**src/rtl/paralelo_serial_pkg.sv**
```systemverilog
// Shared symbols and state encoding for the parallel-to-serial front-end control.
package paralelo_serial_pkg;

    typedef enum logic [0:0] {
        ST_SYNC   = 1'b0,
        ST_ACTIVE = 1'b1
    } state_t;

    localparam logic [7:0] COM = 8'hBC;
    localparam logic [7:0] SKP = 8'h1C;

    function automatic logic [1:0] owner_onehot(input logic owner);
        return owner ? 2'b10 : 2'b01;
    endfunction

endpackage

```
**src/rtl/arbitro_rr.sv**
```systemverilog
// Two-way round-robin arbiter with burst limit; select is one-hot or 00 when nobody is valid.
module arbitro_rr #(
    parameter int MAX_BURST = 4,
    parameter int CNT_W     = $clog2(MAX_BURST + 1)
) (
    input  logic [1:0]       valid,
    input  logic             owner,
    input  logic [CNT_W-1:0] burst_cnt,
    output logic [1:0]       select
);
    import paralelo_serial_pkg::*;

    localparam logic [CNT_W-1:0] MAX_CNT  = CNT_W'(MAX_BURST);
    localparam logic [CNT_W-1:0] ZERO_CNT = CNT_W'(0);

    logic w_keep;

    // Contention decision; a zero count means no burst is open, so the non-owner goes first
    always_comb begin
        select = 2'b00;
        w_keep = (burst_cnt != ZERO_CNT) && (burst_cnt < MAX_CNT);
        case (valid)
            2'b01:   select = 2'b01;
            2'b10:   select = 2'b10;
            2'b11: begin
                if (w_keep) begin
                    select = owner_onehot(owner);
                end else begin
                    select = owner_onehot(~owner);
                end
            end
            default: select = 2'b00;
        endcase
    end

endmodule

```
**src/rtl/control_paralelo_serial.sv**
```systemverilog
// Byte-level control in front of the parallel-serial converter: COM sync, two-requester arbitration.
// Optional macro SKP_INSERT_EN adds periodic SKP slots every SKP_INTERVAL active cycles.
module control_paralelo_serial
    import paralelo_serial_pkg::*;
#(
    parameter int SYNC_LEN     = 4,
    parameter int MAX_BURST    = 4,
    parameter int SKP_INTERVAL = 16
) (
    input  logic       clk_4f,
    input  logic       reset,
    input  logic       req0_valid,
    input  logic       req1_valid,
    input  logic [7:0] req0_data,
    input  logic [7:0] req1_data,
    output logic       req0_ready,
    output logic       req1_ready,
    output logic [7:0] data_out,
    output logic       valid_out,
    output logic [1:0] grant,
    output logic       sync_done
);

    localparam int CNT_W  = $clog2(MAX_BURST + 1);
    localparam int SYNC_W = (SYNC_LEN > 1) ? $clog2(SYNC_LEN) : 1;

    localparam logic [CNT_W-1:0]  MAX_CNT   = CNT_W'(MAX_BURST);
    localparam logic [CNT_W-1:0]  ONE_CNT   = CNT_W'(1);
    localparam logic [CNT_W-1:0]  ZERO_CNT  = CNT_W'(0);
    localparam logic [SYNC_W-1:0] SYNC_LAST = SYNC_W'(SYNC_LEN - 1);
    localparam logic [SYNC_W-1:0] SYNC_ONE  = SYNC_W'(1);
    localparam logic [SYNC_W-1:0] SYNC_ZERO = SYNC_W'(0);

    if (SYNC_LEN < 1 || MAX_BURST < 1 || SKP_INTERVAL < 2) begin : g_param_check
        $error("control_paralelo_serial: invalid parameter value");
    end

    state_t            r_state;
    state_t            w_state_nxt;
    logic [SYNC_W-1:0] r_sync_cnt;
    logic [SYNC_W-1:0] w_sync_cnt_nxt;
    logic [CNT_W-1:0]  r_burst_cnt;
    logic [CNT_W-1:0]  w_burst_nxt;
    logic              r_owner;
    logic              w_owner_nxt;
    logic [7:0]        r_data_out;
    logic [7:0]        w_data_nxt;
    logic              r_valid_out;
    logic              w_valid_nxt;
    logic [1:0]        r_grant;
    logic [1:0]        w_grant_nxt;
    logic [1:0]        w_select;
    logic [1:0]        w_ready;
    logic              w_taker;
    logic              w_skip_slot;

    arbitro_rr #(
        .MAX_BURST (MAX_BURST),
        .CNT_W     (CNT_W)
    ) u_arbitro_rr (
        .valid     ({req1_valid, req0_valid}),
        .owner     (r_owner),
        .burst_cnt (r_burst_cnt),
        .select    (w_select)
    );

`ifdef SKP_INSERT_EN
    localparam int SKP_W = $clog2(SKP_INTERVAL);
    localparam logic [SKP_W-1:0] SKP_LAST = SKP_W'(SKP_INTERVAL - 1);
    localparam logic [SKP_W-1:0] SKP_ONE  = SKP_W'(1);
    localparam logic [SKP_W-1:0] SKP_ZERO = SKP_W'(0);

    logic [SKP_W-1:0] r_skp_cnt;
    logic             r_skp_slot;

    // Active-cycle counter; it holds during the skip slot so slots recur every SKP_INTERVAL+1 cycles
    always_ff @(posedge clk_4f or posedge reset) begin
        if (reset) begin
            r_skp_cnt  <= SKP_ZERO;
            r_skp_slot <= 1'b0;
        end else if (r_state == ST_ACTIVE && !r_skp_slot) begin
            if (r_skp_cnt == SKP_LAST) begin
                r_skp_cnt  <= SKP_ZERO;
                r_skp_slot <= 1'b1;
            end else begin
                r_skp_cnt  <= r_skp_cnt + SKP_ONE;
                r_skp_slot <= 1'b0;
            end
        end else begin
            r_skp_slot <= 1'b0;
        end
    end

    assign w_skip_slot = r_skp_slot;
`else
    assign w_skip_slot = 1'b0;
`endif

    // Next-state, arbitration bookkeeping and next output byte
    always_comb begin
        w_state_nxt    = r_state;
        w_sync_cnt_nxt = r_sync_cnt;
        w_burst_nxt    = r_burst_cnt;
        w_owner_nxt    = r_owner;
        w_data_nxt     = COM;
        w_valid_nxt    = 1'b0;
        w_grant_nxt    = 2'b00;
        w_ready        = 2'b00;
        w_taker        = 1'b0;
        case (r_state)
            ST_SYNC: begin
                if (r_sync_cnt == SYNC_LAST) begin
                    w_state_nxt    = ST_ACTIVE;
                    w_sync_cnt_nxt = SYNC_ZERO;
                end else begin
                    w_sync_cnt_nxt = r_sync_cnt + SYNC_ONE;
                end
            end
            ST_ACTIVE: begin
                if (w_skip_slot) begin
                    w_data_nxt = SKP;
                end else if (w_select != 2'b00) begin
                    w_ready     = w_select;
                    w_taker     = w_select[1];
                    w_data_nxt  = w_taker ? req1_data : req0_data;
                    w_valid_nxt = 1'b1;
                    w_grant_nxt = w_select;
                    if (w_taker == r_owner) begin
                        // Owner at the limit with no contender restarts its burst instead of saturating
                        if (r_burst_cnt >= MAX_CNT) begin
                            w_burst_nxt = ONE_CNT;
                        end else begin
                            w_burst_nxt = r_burst_cnt + ONE_CNT;
                        end
                    end else begin
                        w_owner_nxt = w_taker;
                        w_burst_nxt = ONE_CNT;
                    end
                end else begin
                    w_burst_nxt = ZERO_CNT;
                end
            end
            default: begin
                w_state_nxt    = ST_SYNC;
                w_sync_cnt_nxt = SYNC_ZERO;
            end
        endcase
    end

    // State register, counters and registered output byte
    always_ff @(posedge clk_4f or posedge reset) begin
        if (reset) begin
            r_state     <= ST_SYNC;
            r_sync_cnt  <= SYNC_ZERO;
            r_burst_cnt <= ZERO_CNT;
            r_owner     <= 1'b1;
            r_data_out  <= COM;
            r_valid_out <= 1'b0;
            r_grant     <= 2'b00;
        end else begin
            r_state     <= w_state_nxt;
            r_sync_cnt  <= w_sync_cnt_nxt;
            r_burst_cnt <= w_burst_nxt;
            r_owner     <= w_owner_nxt;
            r_data_out  <= w_data_nxt;
            r_valid_out <= w_valid_nxt;
            r_grant     <= w_grant_nxt;
        end
    end

    assign req0_ready = w_ready[0];
    assign req1_ready = w_ready[1];
    assign data_out   = r_data_out;
    assign valid_out  = r_valid_out;
    assign grant      = r_grant;
    assign sync_done  = (r_state == ST_ACTIVE);

endmodule
```
**config.mk**
```make
export PLATFORM = ihp-sg13g2
export DESIGN_NAME = control_paralelo_serial
export DESIGN_NICKNAME = d
export VERILOG_FILES = /design/src/rtl/paralelo_serial_pkg.sv /design/src/rtl/arbitro_rr.sv /design/src/rtl/control_paralelo_serial.sv
export SDC_FILE = /design/constraint.sdc
export NUM_CORES = 1
export LEC_CHECK = 0
export BUFFER_PORTS_ARGS = -buffer_cell sg13g2_buf_2
export CORE_AREA = 17 17 80 83
export DETAILED_ROUTE_END_ITERATION = 8
export DIE_AREA = 0 0 97 100
export PLACE_DENSITY_LB_ADDON = 0.12
export SETUP_SLACK_MARGIN = 0.02
export SLEW_MARGIN = 15
export SYNTH_ARGS = -nofsm -noshare
export SYNTH_HDL_FRONTEND = slang
export SYNTH_HIERARCHICAL = 1
export SYNTH_SLANG_ARGS = --single-unit
```
**constraint.sdc**
```tcl
create_clock -name clk_4f -period 3.1 [get_ports clk_4f]
set_clock_uncertainty 0.1 [all_clocks]
set_input_delay 0.31 -clock clk_4f [delete_from_list [all_inputs] [get_ports clk_4f]]
set_output_delay 0.31 -clock clk_4f [all_outputs]
set_load 0.01 [all_outputs]
```
**ihp-sg13g2_excerpts/config.mk**
```make
# Some lines of ihp-sg13g2/config.mk
# The design's config.mk overrides what is set with ?=.
export DONT_USE_CELLS += \
sg13g2_lgcp_1 \
sg13g2_sighold \
sg13g2_slgcp_1 \
sg13g2_dfrbp_2
export MIN_ROUTING_LAYER    ?= Metal2
export MAX_ROUTING_LAYER    ?= Metal5
```
**ihp-sg13g2_excerpts/tech.lef**
```lef
# Some lines of ihp-sg13g2/lef/sg13g2_tech.lef
LAYER Metal1
  TYPE ROUTING ;
  DIRECTION HORIZONTAL ;
  PITCH 0.42 ;
  WIDTH 0.16 ;
END Metal1
LAYER Metal2
  TYPE ROUTING ;
  DIRECTION VERTICAL ;
  PITCH 0.48 ;
  WIDTH 0.20 ;
END Metal2
LAYER Metal3
  TYPE ROUTING ;
  DIRECTION HORIZONTAL ;
  PITCH 0.42 ;
  WIDTH 0.20 ;
END Metal3
LAYER Metal4
  TYPE ROUTING ;
  DIRECTION VERTICAL ;
  PITCH 0.48 ;
  WIDTH 0.20 ;
END Metal4
LAYER Metal5
  TYPE ROUTING ;
  DIRECTION HORIZONTAL ;
  PITCH 0.42 ;
  WIDTH 0.20 ;
END Metal5
# Some lines of ihp-sg13g2/lef/sg13g2_stdcell.lef
SITE CoreSite
  CLASS CORE ;
  SIZE 0.48 BY 3.78 ;
END CoreSite
```
**ihp-sg13g2_excerpts/setRC.tcl**
```tcl
# Some lines of ihp-sg13g2/setRC.tcl
# kohm/um and pF/um, for estimates until the routed wires are extracted.
set_layer_rc -layer Metal2 -resistance 2.53519E-03 -capacitance 1.69121E-04
set_layer_rc -layer Metal3 -resistance 1.54329E-03 -capacitance 1.82832E-04
set_layer_rc -layer Metal4 -resistance 6.31424E-04 -capacitance 1.66454E-04
set_layer_rc -layer Metal5 -resistance 6.84051E-04 -capacitance 8.57431E-05
set_wire_rc -signal -resistance 2.07259E-03 -capacitance 1.73072E-04
set_wire_rc -clock -resistance 2.48603E-03 -capacitance 1.44812E-04
```
**ihp-sg13g2_excerpts/cells.lib**
```liberty
/* Parts of the Liberty data used for synthesis and timing (excerpt, values as in the source).
   Cells: for some kinds of gate, the type with the most total area after synthesis of run 1. It
   also covers part of the worst setup path after synthesis of run 1. Delay tables are given for
   some arcs of that path. Other cells, attributes and tables are omitted. */
/* ihp-sg13g2/lib/sg13g2_stdcell_typ_1p20V_25C.lib */
library (sg13g2_stdcell_typ_1p20V_25C) {
  delay_model : table_lookup;
  capacitive_load_unit (1,pf);
  leakage_power_unit : "1pW";
  time_unit : "1ns";
  voltage_unit : "1V";
  nom_temperature : 25;
  nom_voltage : 1.2;
  operating_conditions (sg13g2_stdcell_typ_1p20V_25C) {
    process : 1;
    temperature : 25;
    voltage : 1.2;
  }
  lu_table_template (TIMING_DELAY_7x7ds1) {
    variable_1 : input_net_transition;
    variable_2 : total_output_net_capacitance;
  }
  cell (sg13g2_and2_1) {
    area : 9.072;
    cell_leakage_power : 137.61;
    pin (X) {
      direction : "output";
      function : "(A*B)";
      timing () {
        related_pin : "B";
        timing_sense : positive_unate;
        timing_type : combinational;
        cell_fall (TIMING_DELAY_7x7ds1) {
          index_1 ("0.0186, 0.0966, 0.174, 0.3294, 0.6408, 1.263, 2.5074");
          index_2 ("0.001, 0.0234, 0.039, 0.0648, 0.108, 0.18, 0.3");
          values ( \
            "0.0614448, 0.117965, 0.153018, 0.210706, 0.306659, 0.466508, 0.732921", \
            "0.0973659, 0.155017, 0.190214, 0.247848, 0.344, 0.503835, 0.770086", \
            "0.120862, 0.179861, 0.215178, 0.272913, 0.36892, 0.528953, 0.795142", \
            "0.154212, 0.216689, 0.252002, 0.309939, 0.406068, 0.566132, 0.832455", \
            "0.199945, 0.269128, 0.304506, 0.362277, 0.458214, 0.618285, 0.88465", \
            "0.256306, 0.336777, 0.373573, 0.431159, 0.526749, 0.68673, 0.952606", \
            "0.325908, 0.424188, 0.463893, 0.524454, 0.62005, 0.77953, 1.04597" \
          );
        }
      }
    }
    pin (A) {
      direction : "input";
      capacitance : 0.00254256;
    }
    pin (B) {
      direction : "input";
      capacitance : 0.00253612;
    }
  }
  cell (sg13g2_dfrbpq_1) {
    area : 48.9888;
    cell_leakage_power : 510.516;
    pin (Q) {
      direction : "output";
      function : "IQ";
    }
    pin (CLK) {
      direction : "input";
      capacitance : 0.00276968;
    }
    pin (D) {
      direction : "input";
      capacitance : 0.00141962;
    }
    pin (RESET_B) {
      direction : "input";
      capacitance : 0.00508666;
    }
    ff (IQ,IQN) {
      clear : "RESET_B'";
      clocked_on : "CLK";
      next_state : "D";
    }
  }
  cell (sg13g2_inv_2) {
    area : 7.2576;
    pin (Y) {
      direction : "output";
      function : "!(A)";
      timing () {
        related_pin : "A";
        timing_sense : negative_unate;
        timing_type : combinational;
        cell_fall (TIMING_DELAY_7x7ds1) {
          index_1 ("0.0186, 0.0966, 0.174, 0.3294, 0.6408, 1.263, 2.5074");
          index_2 ("0.001, 0.0468, 0.078, 0.1296, 0.216, 0.36, 0.6");
          values ( \
            "0.0173028, 0.0716669, 0.106156, 0.163123, 0.258475, 0.417396, 0.68226", \
            "0.0342181, 0.117249, 0.15504, 0.213225, 0.308645, 0.46743, 0.732307", \
            "0.0429622, 0.15119, 0.195612, 0.259395, 0.357625, 0.516723, 0.781222", \
            "0.0539328, 0.201876, 0.259013, 0.336465, 0.4471, 0.613105, 0.878538", \
            "0.0687964, 0.27678, 0.354385, 0.456963, 0.594909, 0.787725, 1.07158", \
            "0.0883517, 0.380479, 0.491683, 0.632519, 0.819937, 1.06572, 1.40555", \
            "0.113438, 0.515765, 0.676644, 0.88139, 1.14059, 1.48104, 1.92428" \
          );
        }
      }
    }
    pin (A) {
      direction : "input";
      capacitance : 0.00567488;
    }
  }
  cell (sg13g2_nand2b_1) {
    area : 9.072;
    cell_leakage_power : 128.618;
    pin (Y) {
      direction : "output";
      function : "!(!A_N*B)";
    }
    pin (A_N) {
      direction : "input";
      capacitance : 0.00224218;
    }
    pin (B) {
      direction : "input";
      capacitance : 0.00302537;
    }
  }
  cell (sg13g2_or4_1) {
    area : 14.5152;
    pin (X) {
      direction : "output";
      function : "(A+B+C+D)";
      timing () {
        related_pin : "B";
        timing_sense : positive_unate;
        timing_type : combinational;
        cell_fall (TIMING_DELAY_7x7ds1) {
          index_1 ("0.0186, 0.0966, 0.174, 0.3294, 0.6408, 1.263, 2.5074");
          index_2 ("0.001, 0.0234, 0.039, 0.0648, 0.108, 0.18, 0.3");
          values ( \
            "0.181325, 0.268258, 0.309495, 0.371542, 0.469797, 0.630878, 0.897487", \
            "0.207851, 0.294941, 0.336359, 0.39829, 0.496781, 0.65741, 0.924235", \
            "0.227657, 0.315357, 0.35701, 0.419156, 0.517663, 0.678368, 0.945088", \
            "0.258387, 0.349032, 0.391333, 0.45422, 0.553224, 0.714335, 0.981001", \
            "0.302247, 0.398725, 0.442148, 0.507058, 0.606433, 0.768389, 1.03559", \
            "0.357029, 0.466293, 0.512459, 0.57855, 0.680087, 0.842298, 1.10993", \
            "0.432133, 0.563084, 0.615348, 0.686853, 0.790873, 0.955316, 1.22272" \
          );
        }
      }
    }
    pin (A) {
      direction : "input";
      capacitance : 0.00258785;
    }
    pin (B) {
      direction : "input";
      capacitance : 0.00249715;
    }
    pin (C) {
      direction : "input";
      capacitance : 0.00246439;
    }
    pin (D) {
      direction : "input";
      capacitance : 0.00238229;
    }
  }
}
```
* Yosys cells after proc, flatten, opt, wreduce, memory -nomap -nowiden
Index checks and enable logic that the tools add are counted.
** Word-level totals
- Memory bits (writable) :: 0
- Latch bits :: 0
- Output and inout port bits :: 14
- Memories kept :: 0
- ROM bits :: 0
- Bits in registers :: 18
- Word-level logic and storage cells :: 38
- Bits of input ports :: 20
** Operators by class
- Equality and inequality tests :: 5
- $mul :: 0
- Div/mod/pow operators :: 0
- Order comparisons :: 2
- Shifts and indexed selects :: 0
- Reduce and logical (&&, ||, !) cells :: 4
- Bitwise logic cells :: 1
- Multiplexer cells :: 17
- Add/subtract/negate cells :: 2
** Operators by type and width (number)
- 8-bit 2-to-1 mux :: 3
- 2-bit 2-to-1 mux :: 6
- 3-bit 2-to-1 mux :: 3
- 2-bit equality test (second input constant) :: 3
- 2-bit case mux with 3 select lines :: 1
- 1-bit 2-to-1 mux :: 4
- 3-bit by 1-bit adder with 3-bit output (second input constant) :: 1
- 3-bit greater-or-equal comparator (second input constant) :: 1
- 3-bit less-than comparator (second input constant) :: 1
- 3-bit AND reduction :: 1
- 3-bit nonzero test :: 1
- 2-bit by 1-bit adder with 2-bit output (second input constant) :: 1
- 2-bit by 1-bit equality test with 1-bit output (second input constant) :: 1
- 2-bit nonzero test :: 1
- 1-bit equality test :: 1
- 1-bit logical AND :: 1
- 1-bit inverter :: 1

* Depth between registers and ports, before layout
Gate-level depths: netlist of run 1.
- Depth in word-level cells :: 7
- Depth in mapped cells :: 9
- Gate-level depth less buffers :: 7

* By module
The synthesis of run 1 kept the hierarchy.
** Modules (own cells, without submodules)
- control_paralelo_serial :: cells each 81, times used 1, area each 1469.6 um^2
- arbitro_rr :: cells each 11, times used 1, area each 114.3 um^2

* Worst setup path before layout of run 1
OpenSTA, ideal clock, no wires.
- Path type :: input port to output port
- Start :: in req0_valid
- End :: out req1_ready
- Arrival time :: 0.875 ns
- Required time :: 2.690 ns
- Path buffers :: 2
- Stages :: 6
- Setup slack :: 1.815 ns
- Cells stage by stage :: inv_2 > or4_1 > and3_1 > buf_8 > buf_4 > and2_1
** On the way
- Longest elaborated chain between the ends :: 5
- Elaborated cells between the ends (all ways) :: 7
- Those cells by class :: 3 x eq/ne; 3 x mux; 1 x reduce/logical
** Ends and longest elaborated chain
- from (decl) :: RTL line control_paralelo_serial.sv:12 : input logic req0_valid,
- 2-bit equality test or 2-bit by 1-bit equality test with 1-bit output (tied branches) :: RTL line arbitro_rr.sv:22 : case (valid)
- 2-bit case mux with 3 select lines (*) :: RTL line arbitro_rr.sv:22
- via w_select[1] :: RTL line control_paralelo_serial.sv:52 : logic [1:0] w_select;
- 2-bit nonzero test :: RTL line control_paralelo_serial.sv:122 : end else if (w_select != 2'b00) begin
- 2-bit 2-to-1 mux (*) :: RTL line control_paralelo_serial.sv:122
- 2-bit 2-to-1 mux (*) :: RTL line control_paralelo_serial.sv:110 : case (r_state)
- to (decl) :: RTL line control_paralelo_serial.sv:17 : output logic req1_ready,
Mark *: on every way through the listed nets, which the timed path passes. The rest lies on a longest branch.

* Final worst setup path of run 1
- Start :: reg r_owner
- End :: out req1_ready
** On the way
- Longest elaborated chain between the ends :: 6
- Elaborated cells between the ends (all ways) :: 7
- Those cells by class :: 6 x mux; 1 x reduce/logical
** Ends and longest elaborated chain
- from (decl) :: RTL line control_paralelo_serial.sv:44 : logic r_owner;
- from (signal assigned) :: RTL line control_paralelo_serial.sv:164 : r_owner <= w_owner_nxt;
- 2-bit 2-to-1 mux :: RTL line paralelo_serial_pkg.sv:13 : return owner ? 2'b10 : 2'b01;
- 2-bit 2-to-1 mux (*) :: RTL line arbitro_rr.sv:26 : if (w_keep) begin
- 2-bit case mux with 3 select lines (*) :: RTL line arbitro_rr.sv:22
- via w_select[1] :: RTL line control_paralelo_serial.sv:52
- 2-bit nonzero test :: RTL line control_paralelo_serial.sv:122
- 2-bit 2-to-1 mux (*) :: RTL line control_paralelo_serial.sv:122
- 2-bit 2-to-1 mux (*) :: RTL line control_paralelo_serial.sv:110
Marks and branches as above.

* The excerpt's cells in the synthesized netlist of run 1
** Cells by type
- dfrbpq_1 :: number 18, area 881.8 um^2
- nand2b_1 :: number 12, area 108.9 um^2
- and2_1 :: number 8, area 72.6 um^2
- or4_1 :: number 1, area 14.5 um^2
- inv_2 :: number 1, area 7.3 um^2
- types not in the excerpt (20) :: number 52, area 498.9 um^2
- total :: number 92, area 1583.9 um^2

* Slew, load and delay along the worst setup path after synthesis of run 1
OpenSTA, ideal clock, no wires.
** Launch
- Path type :: input port to output port
- Input arrival :: 0.3100 ns
** Arcs
- inv_2 :: arc A -> Y, edges rise -> fall, slew at the input 0.0000 ns, output load 0.0025 pF, arc delay 0.0148 ns
- or4_1 :: arc B -> X, edges fall -> fall, slew at the input 0.0073 ns, output load 0.0025 pF, arc delay 0.1832 ns
- and3_1 :: arc C -> X, edges fall -> fall, slew at the input 0.0405 ns, output load 0.0084 pF, arc delay 0.0994 ns
- buf_8 :: arc A -> X, edges fall -> fall, slew at the input 0.0385 ns, output load 0.0250 pF, arc delay 0.0810 ns
- buf_4 :: arc A -> X, edges fall -> fall, slew at the input 0.0256 ns, output load 0.0265 pF, arc delay 0.0835 ns
- and2_1 :: arc B -> X, edges fall -> fall, slew at the input 0.0352 ns, output load 0.0145 pF, arc delay 0.1033 ns
** End of the path
- Arrival time :: 0.8752 ns
- Required time :: 2.6900 ns
- Setup slack :: 1.8148 ns

==> results of run 1 <==
==> worst max-delay path, stage by stage, from the launching register on <==
cell,delay [ns]
dfrbpq_1,0.24
inv_1,0.09
and2_1,0.09
o21ai_1,0.04
and3_1,0.18
buf_1,0.16
buf_1,0.17
and2_1,0.14
buf_2,0.09
==> cells by family after synthesis <==
group	count (synthesis)
flops	18
mux	1
compound gates	16
xor+xnor	2
simple gates	41
buf+inv	14
==> area by class of cell <==
class,instances,area share (%)
inverters,11,3.19
flip-flops and latches,18,45.5
clock buffers,5,2.34
multi-input cells,60,30.6
repair buffers,39,17.7
clock inverters,2,0.562
==> metal layers <==
layer / track usage, % / share of wire (%) / vias up
Metal3: 6.15 / 39 / 5
Metal1: - / - / 393
Metal5: 0 / 0.58 / -
Metal2: 11.7 / 60 / 298
Metal4: 0 / 0.58 / 2
==> sequential cells by signal, summed over array words and instances (netlist names) <==
| register | flops |
|---|---|
| valid_out | 1 |
| sync_done | 1 |
| r_sync_cnt | 2 |
| data_out | 8 |
| r_burst_cnt | 3 |
| r_owner | 1 |
| grant | 2 |
==> cells in the final DEF (no fill, tap or decap), types with 2 or more instances in the layout <==
cell type and n:
buf_2 38, nand2_1 4, xnor2_1 2, or2_1 2, nand3b_1 2, nor2_1 3, and2_1 8, a21oi_1 5
buf_1 6, o21ai_1 8, dfrbpq_1 18, a22oi_1 2, inv_1 12, and3_1 3, nand2b_1 12, nor2b_1 2
==> stage by stage <==
step                utilization (%)  setup WS, ns  hold WS (ns)
global placement               49.8          1.50         0.171
detailed placement             49.8          1.45         0.175
floorplan                         -          1.81         0.160
finish                         51.3          1.31         0.190
global route                   51.3          1.15         0.183
CTS                            51.3          1.31         0.189
==> worst max path at each step <==
stage | end | depth (start not counted)
after floorplan | req1_ready | 6
after global placement | req1_ready | 8
after detailed placement | req1_ready | 8
after CTS | req1_ready | 8
after global routing | req1_ready | 8
final | req1_ready | 8
==> power by group through the flow <==
stage                     Sequential [uW]  Combinational [uW]  Clock (uW)
after floorplan                       423                 122           0
after global placement                420                 181           0
after detailed placement              421                 184           0
after CTS                             416                 185        86.3
after global routing                  422                 206        97.4
final                                 417                 182        83.8
==> flow_metrics.py, run 1 <==
metrics = {
    "finish": {
        "drive_above_1_share_pct": 30.4,
        "layout.nets": 155,
        "fin_cells": 135,
        "multiInputGateArea_sq_um": 593,
        "syn_to_final_growth_pct": 22.2,
        "diodes": 0,
        "fillers": 235,
        "design_area_sq_um": 1940,
        "seq_area_sq_um": 882,
    },
    "floorplan": {
        "dieArea_sq_um": 9700,
        "nWellTaps": 0,
        "die_x_um": 97,
        "core_sq_um": 3770,
        "initial_core_util_pct": 42.0,
        "die_h_um": 100,
        "rows": 16,
        "ios": 34,
    },
    "power_and_ir_drop": {
        "p_sw_uw": 161,
        "power.density_nw_per_um2": 353,
        "peakVddDrop_mv": 2.48,
        "pwr-share-seq_pct": 61.0,
        "combPwrFrac_pct": 26.7,
        "internal-power_uw": 521,
        "p_leak_uw": 0.122,
        "power_uw": 683,
        "p_sw_share_pct": 23.6,
        "p_clk_share_pct": 12.3,
    },
    "logic_synthesis": {
        "yosysMostFrequentCell": "dfrbpq_1",
        "synth_xor_xnor_area_share_pct": 1.83,
        "syn-cell-area_sq_um": 1580,
        "synth_ff_type": "dfrbpq_1",
        "synth_commonest_cells": "18 x dfrbpq_1, 12 x nand2b_1, 10 x inv_1",
        "synth_compound_area_share_pct": 9.62,
        "yosysTopAreaCell": "dfrbpq_1",
        "synth_comb_area_leader": "simple AND/OR/NAND/NOR gates",
        "synth-seq-cells": 18,
        "netlist_instances": 92,
        "synth-simple-area-share_pct": 24.9,
        "syn-num-nets": 112,
        "yosys_warnings": 4,
        "synth_area_leaders": "dfrbpq_1 56%, nand2b_1 6.9%, and2_1 4.6%",
        "avgSynthCellArea_sq_um": 17.2,
        "seq_area_frac_synth_pct": 55.7,
        "synthMuxAreaShare_pct": 1.15,
        "synth_cell_types": 25,
        "synth_largest_type_area_fraction_pct": 55.7,
    },
    "sta": {
        "fmax_mhz": 560,
        "rsz0062_at_grt": "false",
        "drv_fanout": 0,
        "slew_violations": 0,
        "worst_slew_pin_slew_ns": 0.257,
        "finalSetupViolCount": 0,
        "fin_crit_ns": 1.79,
        "fin_crit_sh_pct": 57.6,
        "hold_violations": 0,
        "slew_headroom_pct": 89.7,
        "tns_ns": 0,
    },
    "route": {
        "wl_metal4_um": 16,
        "dr.pass1.iters": 4,
        "drtIter0Drc": 27,
        "drtAntennaViolNets": 0,
        "wirelength_um": 2780,
        "vias": 698,
        "drt-wirelength-per-cell_um": 20.6,
        "dr_wl_metal3_um": 1080,
        "drc": 0,
        "drt-metal2-wl_um": 1670,
        "drt-vias-per-instance": 5.17,
    },
    "global_route": {
        "grt_pass1_wl_um": 4200,
        "antenna_found_initial": 0,
        "grt.total_usage_pct": 4.26,
        "grt.overflow.total": 0,
        "grt_pass1_vias": 703,
        "grt_max_degree": 9,
    },
    "clocking": {
        "cts_tree": "built",
        "postCtsSetupBuffers": 0,
        "path_clk_slew_ns": 0.05,
        "cts_buffers": 5,
        "clk_latency_ns": 0.19,
        "ctsHoldBuffers": 0,
        "cts.sinks": 18,
        "clockBufferDepth": 2,
        "htree_levels": 2,
        "cts_resized": 0,
        "cts_root_buf": "buf_2",
    },
    "placed_design": {
        "dp_cells": 128,
        "gp_congestion": 0.451,
        "dp_hpwl_um": 2200,
        "post_dp_cell_area_sq_um": 1880,
        "portBuffers": 33,
    },
    "worst_setup_path": {
        "worst-setup-path-type": "register to output port",
        "reg2reg_depth": 9,
        "reg2reg_from": "r_owner$_DFFE_PP1P_",
        "worst_ep_arrival_time_ns": 1.38,
        "critPathLaunch": "r_owner$_DFFE_PP1P_",
        "rrSetupSlack_ns": 1.63,
        "timing.rr.end": "r_burst_cnt[0]$_DFFE_PP0P_",
        "critPathCaptureType": "output port",
        "startpoint_type": "register",
        "required_ns": 2.69,
        "critPathMaxFanout": 8,
    },
    "hold_path": {
        "hold_path.class": "register to register",
        "whs_endpoint": "r_sync_cnt[1]$_DFFE_PP0N_",
        "hold_depth": 1,
        "hp-start": "r_sync_cnt[1]$_DFFE_PP0N_",
    },
    "job": {
        "max-cap-violations": 0,
    },
    "outcome": {
        "status": "finished clean",
    },
}
(Power assumes the default switching activity.)
==> inputs of run 2 (changes only) <==
clock period = 1.5 ns   (was 3.1 ns; I/O delays follow)
==> run 2 against run 1 <==
Cell area rose by 1.2%. First-iteration DRC count rose by 3.7%. Via count fell by 3.6%. Final cell count rose by 1.5%. Power rose by 110%. Critical path type unchanged. Clock power rose by 110%. Sequential power rose by 110%. Utilization rose by 0.62 points. Clock-buffer cell count did not move. Die area did not move.
==> flow_metrics.py, run 2 (synthesized netlist as in run 1, its figures left out) <==
metrics = {
    "worst_setup_path": {
        "cpMostUsedCell": "and2_1",
        "critPathCaptureType": "output port",
        "required_ns": 1.25,
        "startpoint_type": "register",
        "slowest_stage": "dfrbpq_1",
        "critPathMaxFanout": 8,
        "worst-setup-path-type": "register to output port",
        "slowest_delay_ns": 0.22,
        "worst_ep_arrival_time_ns": 1.11,
        "path_cells": "inv_1, and2_1, o21ai_1, and3_2, buf_4, and2_1, buf_2",
    },
    "sta": {
        "finalSetupViolCount": 0,
        "rsz0062_at_grt": "false",
        "hold_violations": 0,
        "drv_fanout": 0,
        "slew_violations": 0,
        "fmax_mhz": 736,
        "fin_crit_ns": 1.36,
        "slew_headroom_pct": 89.7,
        "worst_slew_pin_slew_ns": 0.258,
        "fin_crit_sh_pct": 90.6,
        "tns_ns": 0,
    },
    "clocking": {
        "cts.sinks": 18,
        "htree_levels": 2,
        "cts_tree": "built",
        "clockBufferDepth": 2,
        "cts_root_buf": "buf_2",
        "cts_buffers": 5,
        "ctsHoldBuffers": 0,
        "clk_latency_ns": 0.19,
        "path_clk_slew_ns": 0.06,
    },
    "hold_path": {
        "hold_path.class": "input port to register",
    },
    "global_route": {
        "grt_pass1_wl_um": 4410,
        "antenna_found_initial": 0,
        "grt_pass1_vias": 678,
        "grt.total_usage_pct": 4.45,
        "grt_max_degree": 9,
        "grt.overflow.total": 0,
    },
    "power_and_ir_drop": {
        "p_sw_uw": 335,
        "power.density_nw_per_um2": 728,
        "pwr-share-seq_pct": 60.4,
        "p_sw_share_pct": 23.5,
        "combPwrFrac_pct": 27.4,
        "p_clk_share_pct": 12.2,
        "internal-power_uw": 1090,
        "p_leak_uw": 0.122,
        "peakVddDrop_mv": 4.91,
    },
    "outcome": {
        "status": "finished clean",
    },
    "finish": {
        "layout.nets": 157,
        "drive_above_1_share_pct": 32.1,
        "fillers": 229,
        "final_common_cell": "buf_2",
        "design_area_sq_um": 1960,
        "multiInputGateArea_sq_um": 593,
        "seq_area_sq_um": 884,
        "syn_to_final_growth_pct": 23.7,
        "largest_reg_flops": 8,
        "mostFrequentLayoutCells": "38 x buf_2, 17 x dfrbpq_1, 12 x nand2b_1, 12 x inv_1",
        "diodes": 0,
    },
    "route": {
        "wirelength_um": 2840,
        "drc": 0,
        "dr.pass1.iters": 4,
        "vias": 673,
        "drt-vias-per-instance": 4.91,
        "drt-wirelength-per-cell_um": 20.7,
        "drtIter0Drc": 28,
        "drtAntennaViolNets": 0,
    },
    "floorplan": {
        "ios": 34,
        "core_sq_um": 3770,
        "die_x_um": 97,
        "nWellTaps": 0,
        "die_h_um": 100,
        "dieArea_sq_um": 9700,
        "initial_core_util_pct": 42.0,
        "rows": 16,
    },
    "placed_design": {
        "dp_hpwl_um": 2310,
        "portBuffers": 33,
        "post_dp_cell_area_sq_um": 1880,
        "gp_congestion": 0.452,
    },
    "job": {
        "max-cap-violations": 0,
    },
}
run 2: cell count changes in the layout (fill, tap and decap cells not counted):
cell	before	now
dfrbpq_1	18	17
buf_4	0	1
buf_1	6	7
and3_2	0	1
dfrbpq_2	0	1
and3_1	3	2
run 2: power groups by stage:
stage | combinational, uW | sequential [uW] | clock [uW]
after floorplan | 252 | 873 | 0
after global placement | 377 | 868 | 0
after detailed placement | 383 | 869 | 0
after CTS | 387 | 858 | 184
after global routing | 441 | 869 | 204
final | 391 | 861 | 174
run 2: routing by layer:
metal | vias to the layer above | global-route usage (%) | wire, um
Metal3 | 5 | 6.08 | 1060
Metal5 | - | 0 | 0
Metal4 | 0 | 0 | 21
Metal1 | 398 | - | -
Metal2 | 270 | 12.7 | 1760
run 2: area by class of cell:
type | instances | area share (%)
Multi-Input combinational cell | 60 | 30.3
Timing Repair Buffer | 41 | 18.6
Inverter | 11 | 3.15
Sequential cell | 18 | 45.1
Clock buffer | 5 | 2.31
Clock inverter | 2 | 0.556
run 2: repair_timing:
item,CTS,global route
resized for setup,1,3
setup buffers,0,2
pin swaps,0,1
endpoints found under the setup margin,1,1
run 2: metrics by stage:
step	power, uW	util, %	instances	hold slack (ns)	setup WS [ns]
2_1_floorplan	1130	-	92	0.159	0.360
3_3_place_gp	1240	49.8	128	0.171	0.250
3_5_place_dp	1250	49.8	128	0.172	0.227
4_1_cts	1430	51.3	135	0.0351	0.0515
5_1_grt	1510	51.9	137	0.0152	0.0444
6_report	1430	51.9	137	0.0406	0.141
run 2: path summary, 6_finish.rpt:
kind | cells after the start | from | to | slack [ns]
max | 7 | r_owner$_DFFE_PP1P_ | req1_ready | 0.14
min | 3 | req1_data[1] | data_out[1]$_DFF_PP0_ | 0.04
max reg2reg | 7 | r_owner$_DFFE_PP1P_ | r_burst_cnt[2]$_DFFE_PP0P_ | 0.22
min reg2reg | 1 | r_sync_cnt[1]$_DFFE_PP0N_ | r_sync_cnt[1]$_DFFE_PP0N_ | 0.19
max in group asynchronous | 3 | reset | valid_out$_DFF_PP0_ | 0.89
min in group asynchronous | 2 | reset | grant[1]$_DFF_PP0_ | 0.13
run 2: worst max-delay path, delay by kind of cell, from the launching register on:
kind / cells / cell delay [ns]
DFF: 1 / 0.22
buffers and inverters: 3 / 0.29
AOI/OAI and AO/OA: 1 / 0.04
and+or+nand+nor: 3 / 0.38
==> inputs of run 3 (changes only) <==
--- a/config.mk
+++ b/config.mk
@@ -9,2 +9,4 @@
 export CORE_AREA = 17 17 80 83
+export CTS_BUF_LIST = sg13g2_buf_8
+export CTS_CLUSTER_SIZE = 6
 export DETAILED_ROUTE_END_ITERATION = 8
==> constraint.sdc (replaced) <==
create_clock -name clk_4f -period 1.5 [get_ports clk_4f]
set_clock_uncertainty 0.1 [all_clocks]
set_input_delay 0.075 -clock clk_4f [delete_from_list [all_inputs] [get_ports clk_4f]]
set_output_delay 0.075 -clock clk_4f [all_outputs]
set_load 0.01 [all_outputs]
==> run 3 against run 2 <==
Via count rose by 2.1%. Sequential cell count did not move. Utilization rose by 1.5 points. Maximum frequency rose by 4.7%.
==> flow_metrics.py, run 3 (synthesized netlist as in run 1, its figures left out) <==
metrics = {
    "finish": {
        "layout.nets": 156,
        "seq_area_sq_um": 882,
        "syn_to_final_growth_pct": 27.4,
        "diodes": 0,
        "drive_above_1_share_pct": 30.9,
        "multiInputGateArea_sq_um": 593,
        "fillers": 223,
        "largest_reg_flops": 8,
        "mostFrequentLayoutCells": "34 x buf_2, 18 x dfrbpq_1, 12 x nand2b_1, 12 x inv_1",
        "fin_cells": 136,
        "final_util_pct": 53.5,
        "design_area_sq_um": 2020,
        "final_common_cell": "buf_2",
    },
    "route": {
        "drt-metal2-wl_um": 1690,
        "drt-vias-per-instance": 5.05,
        "vias": 687,
        "wl_metal4_um": 31,
        "dr.pass1.iters": 4,
        "drc": 0,
        "wirelength_um": 2770,
        "drtAntennaViolNets": 0,
        "drt-wirelength-per-cell_um": 20.4,
        "routed.top_layer": "Metal4",
        "drtIter0Drc": 29,
        "dr_wl_metal3_um": 1050,
    },
    "floorplan": {
        "die_x_um": 97,
        "core_sq_um": 3770,
        "rows": 16,
        "ios": 34,
        "initial_core_util_pct": 42.0,
        "die_h_um": 100,
        "dieArea_sq_um": 9700,
        "nWellTaps": 0,
    },
    "global_route": {
        "grt.total_usage_pct": 4.47,
        "antenna_found_initial": 0,
        "grt.overflow.total": 0,
        "grt_pass1_wl_um": 4390,
        "grt_max_degree": 9,
        "grt_pass1_vias": 690,
    },
    "worst_setup_path": {
        "worst-setup-path-type": "register to output port",
        "startpoint_type": "register",
        "critPathCaptureType": "output port",
        "path_cells": "nor2_2, or4_1, and3_1, buf_2, and2_1, buf_2",
        "timing.rr.end": "data_out[6]$_DFF_PP0_",
        "crit_family": "simple AND/OR/NAND/NOR gates",
        "reg2reg_from": "r_owner$_DFFE_PP1P_",
        "rrSetupSlack_ns": 0.23,
        "required_ns": 1.32,
        "crit_buf_inv": 2,
        "reg2reg_depth": 6,
        "slowest_stage": "dfrbpq_1",
        "critPathMaxFanout": 7,
        "cpMostUsedCell": "buf_2",
        "worst_ep_arrival_time_ns": 1.12,
        "slowest_delay_ns": 0.22,
    },
    "sta": {
        "tns_ns": 0,
        "drv_fanout": 0,
        "fmax_mhz": 770,
        "slew_violations": 0,
        "hold_violations": 0,
        "slew_headroom_pct": 90.4,
        "rsz0062_at_grt": "false",
        "fin_ws_ns": 0.202,
        "fin_crit_sh_pct": 86.5,
        "worst_slew_pin_slew_ns": 0.240,
        "finalSetupViolCount": 0,
        "fin_crit_ns": 1.30,
    },
    "clocking": {
        "cts_resized": 0,
        "clockBufferDepth": 2,
        "clk_latency_ns": 0.14,
        "ctsHoldBuffers": 0,
        "postCtsSetupBuffers": 0,
        "htree_levels": 2,
        "path_clk_slew_ns": 0.03,
        "cts.sinks": 18,
        "cts_root_buf": "buf_8",
        "cts_buffers": 5,
        "cts_tree": "built",
    },
    "hold_path": {
        "hold_path.class": "input port to register",
        "whs_endpoint": "data_out[1]$_DFF_PP0_",
        "hold_depth": 3,
        "hp-start": "req1_data[1]",
    },
    "placed_design": {
        "gp_congestion": 0.445,
        "pre_cts_ws_ns": 0.218,
        "portBuffers": 33,
        "dp_cells": 129,
        "post_dp_cell_area_sq_um": 1890,
        "dp_hpwl_um": 2240,
    },
    "outcome": {
        "status": "finished clean",
    },
    "power_and_ir_drop": {
        "power.density_nw_per_um2": 806,
        "p_leak_uw": 0.120,
        "peakVddDrop_mv": 3.24,
    },
    "job": {
        "max-cap-violations": 0,
    },
}
run 3: cell count changes in the layout (fill, tap and decap cells not counted):
| cell | before | now |
|---|---|---|
| and3_2 | 1 | 0 |
| buf_1 | 7 | 6 |
| dfrbpq_2 | 1 | 0 |
| dfrbpq_1 | 17 | 18 |
| buf_2 | 38 | 34 |
| buf_4 | 1 | 0 |
| and3_1 | 2 | 3 |
| buf_8 | 0 | 5 |
run 3: worst max-delay path by stage:
stage | start | endpoint | slack (ns) | depth (start not counted)
floorplan | r_owner$_DFFE_PP1P_ | data_out[3]$_DFF_PP1_ | 0.36 | 7
global placement | r_owner$_DFFE_PP1P_ | r_burst_cnt[0]$_DFFE_PP0P_ | 0.25 | 6
detailed placement | r_owner$_DFFE_PP1P_ | r_burst_cnt[0]$_DFFE_PP0P_ | 0.22 | 6
CTS | r_owner$_DFFE_PP1P_ | req1_ready | 0.15 | 7
global route | r_owner$_DFFE_PP1P_ | data_out[6]$_DFF_PP0_ | 0.07 | 6
finish | r_burst_cnt[0]$_DFFE_PP0P_ | req1_ready | 0.20 | 6
run 3: per-layer routing:
metal / up-vias / track usage, %
Metal1: 394 / -
Metal3: 10 / 6.08
Metal2: 283 / 12.8
Metal5: - / 0
Metal4: 0 / 0
run 3: where the power goes:
part	internal (uW)	total, uW	switching, uW
registers	822	864	42.0
clock network	249	378	129
logic	194	384	190
run 3: worst register-to-register path, delay by kind of cell, from the launching register on:
kind | cells | stage delay (ns)
flops | 1 | 0.21
compound gates | 2 | 0.30
simple gates | 2 | 0.35
buf+inv | 2 | 0.18
run 3: final cells by class:
cell class | count | area share [%]
Clock buffer | 5 | 5.85
Sequential cell | 18 | 43.7
Inverter | 11 | 3.06
Multi-Input combinational cell | 60 | 29.4
Clock inverter | 2 | 0.540
Timing Repair Buffer | 40 | 17.4
run 3: metrics by stage:
stage	hold slack, ns	power, uW
after floorplan	0.0840	1130
after global placement	0.153	1250
after detailed placement	0.156	1250
after CTS	0.00834	1640
after global routing	0.0129	1720
final	0.0115	1630
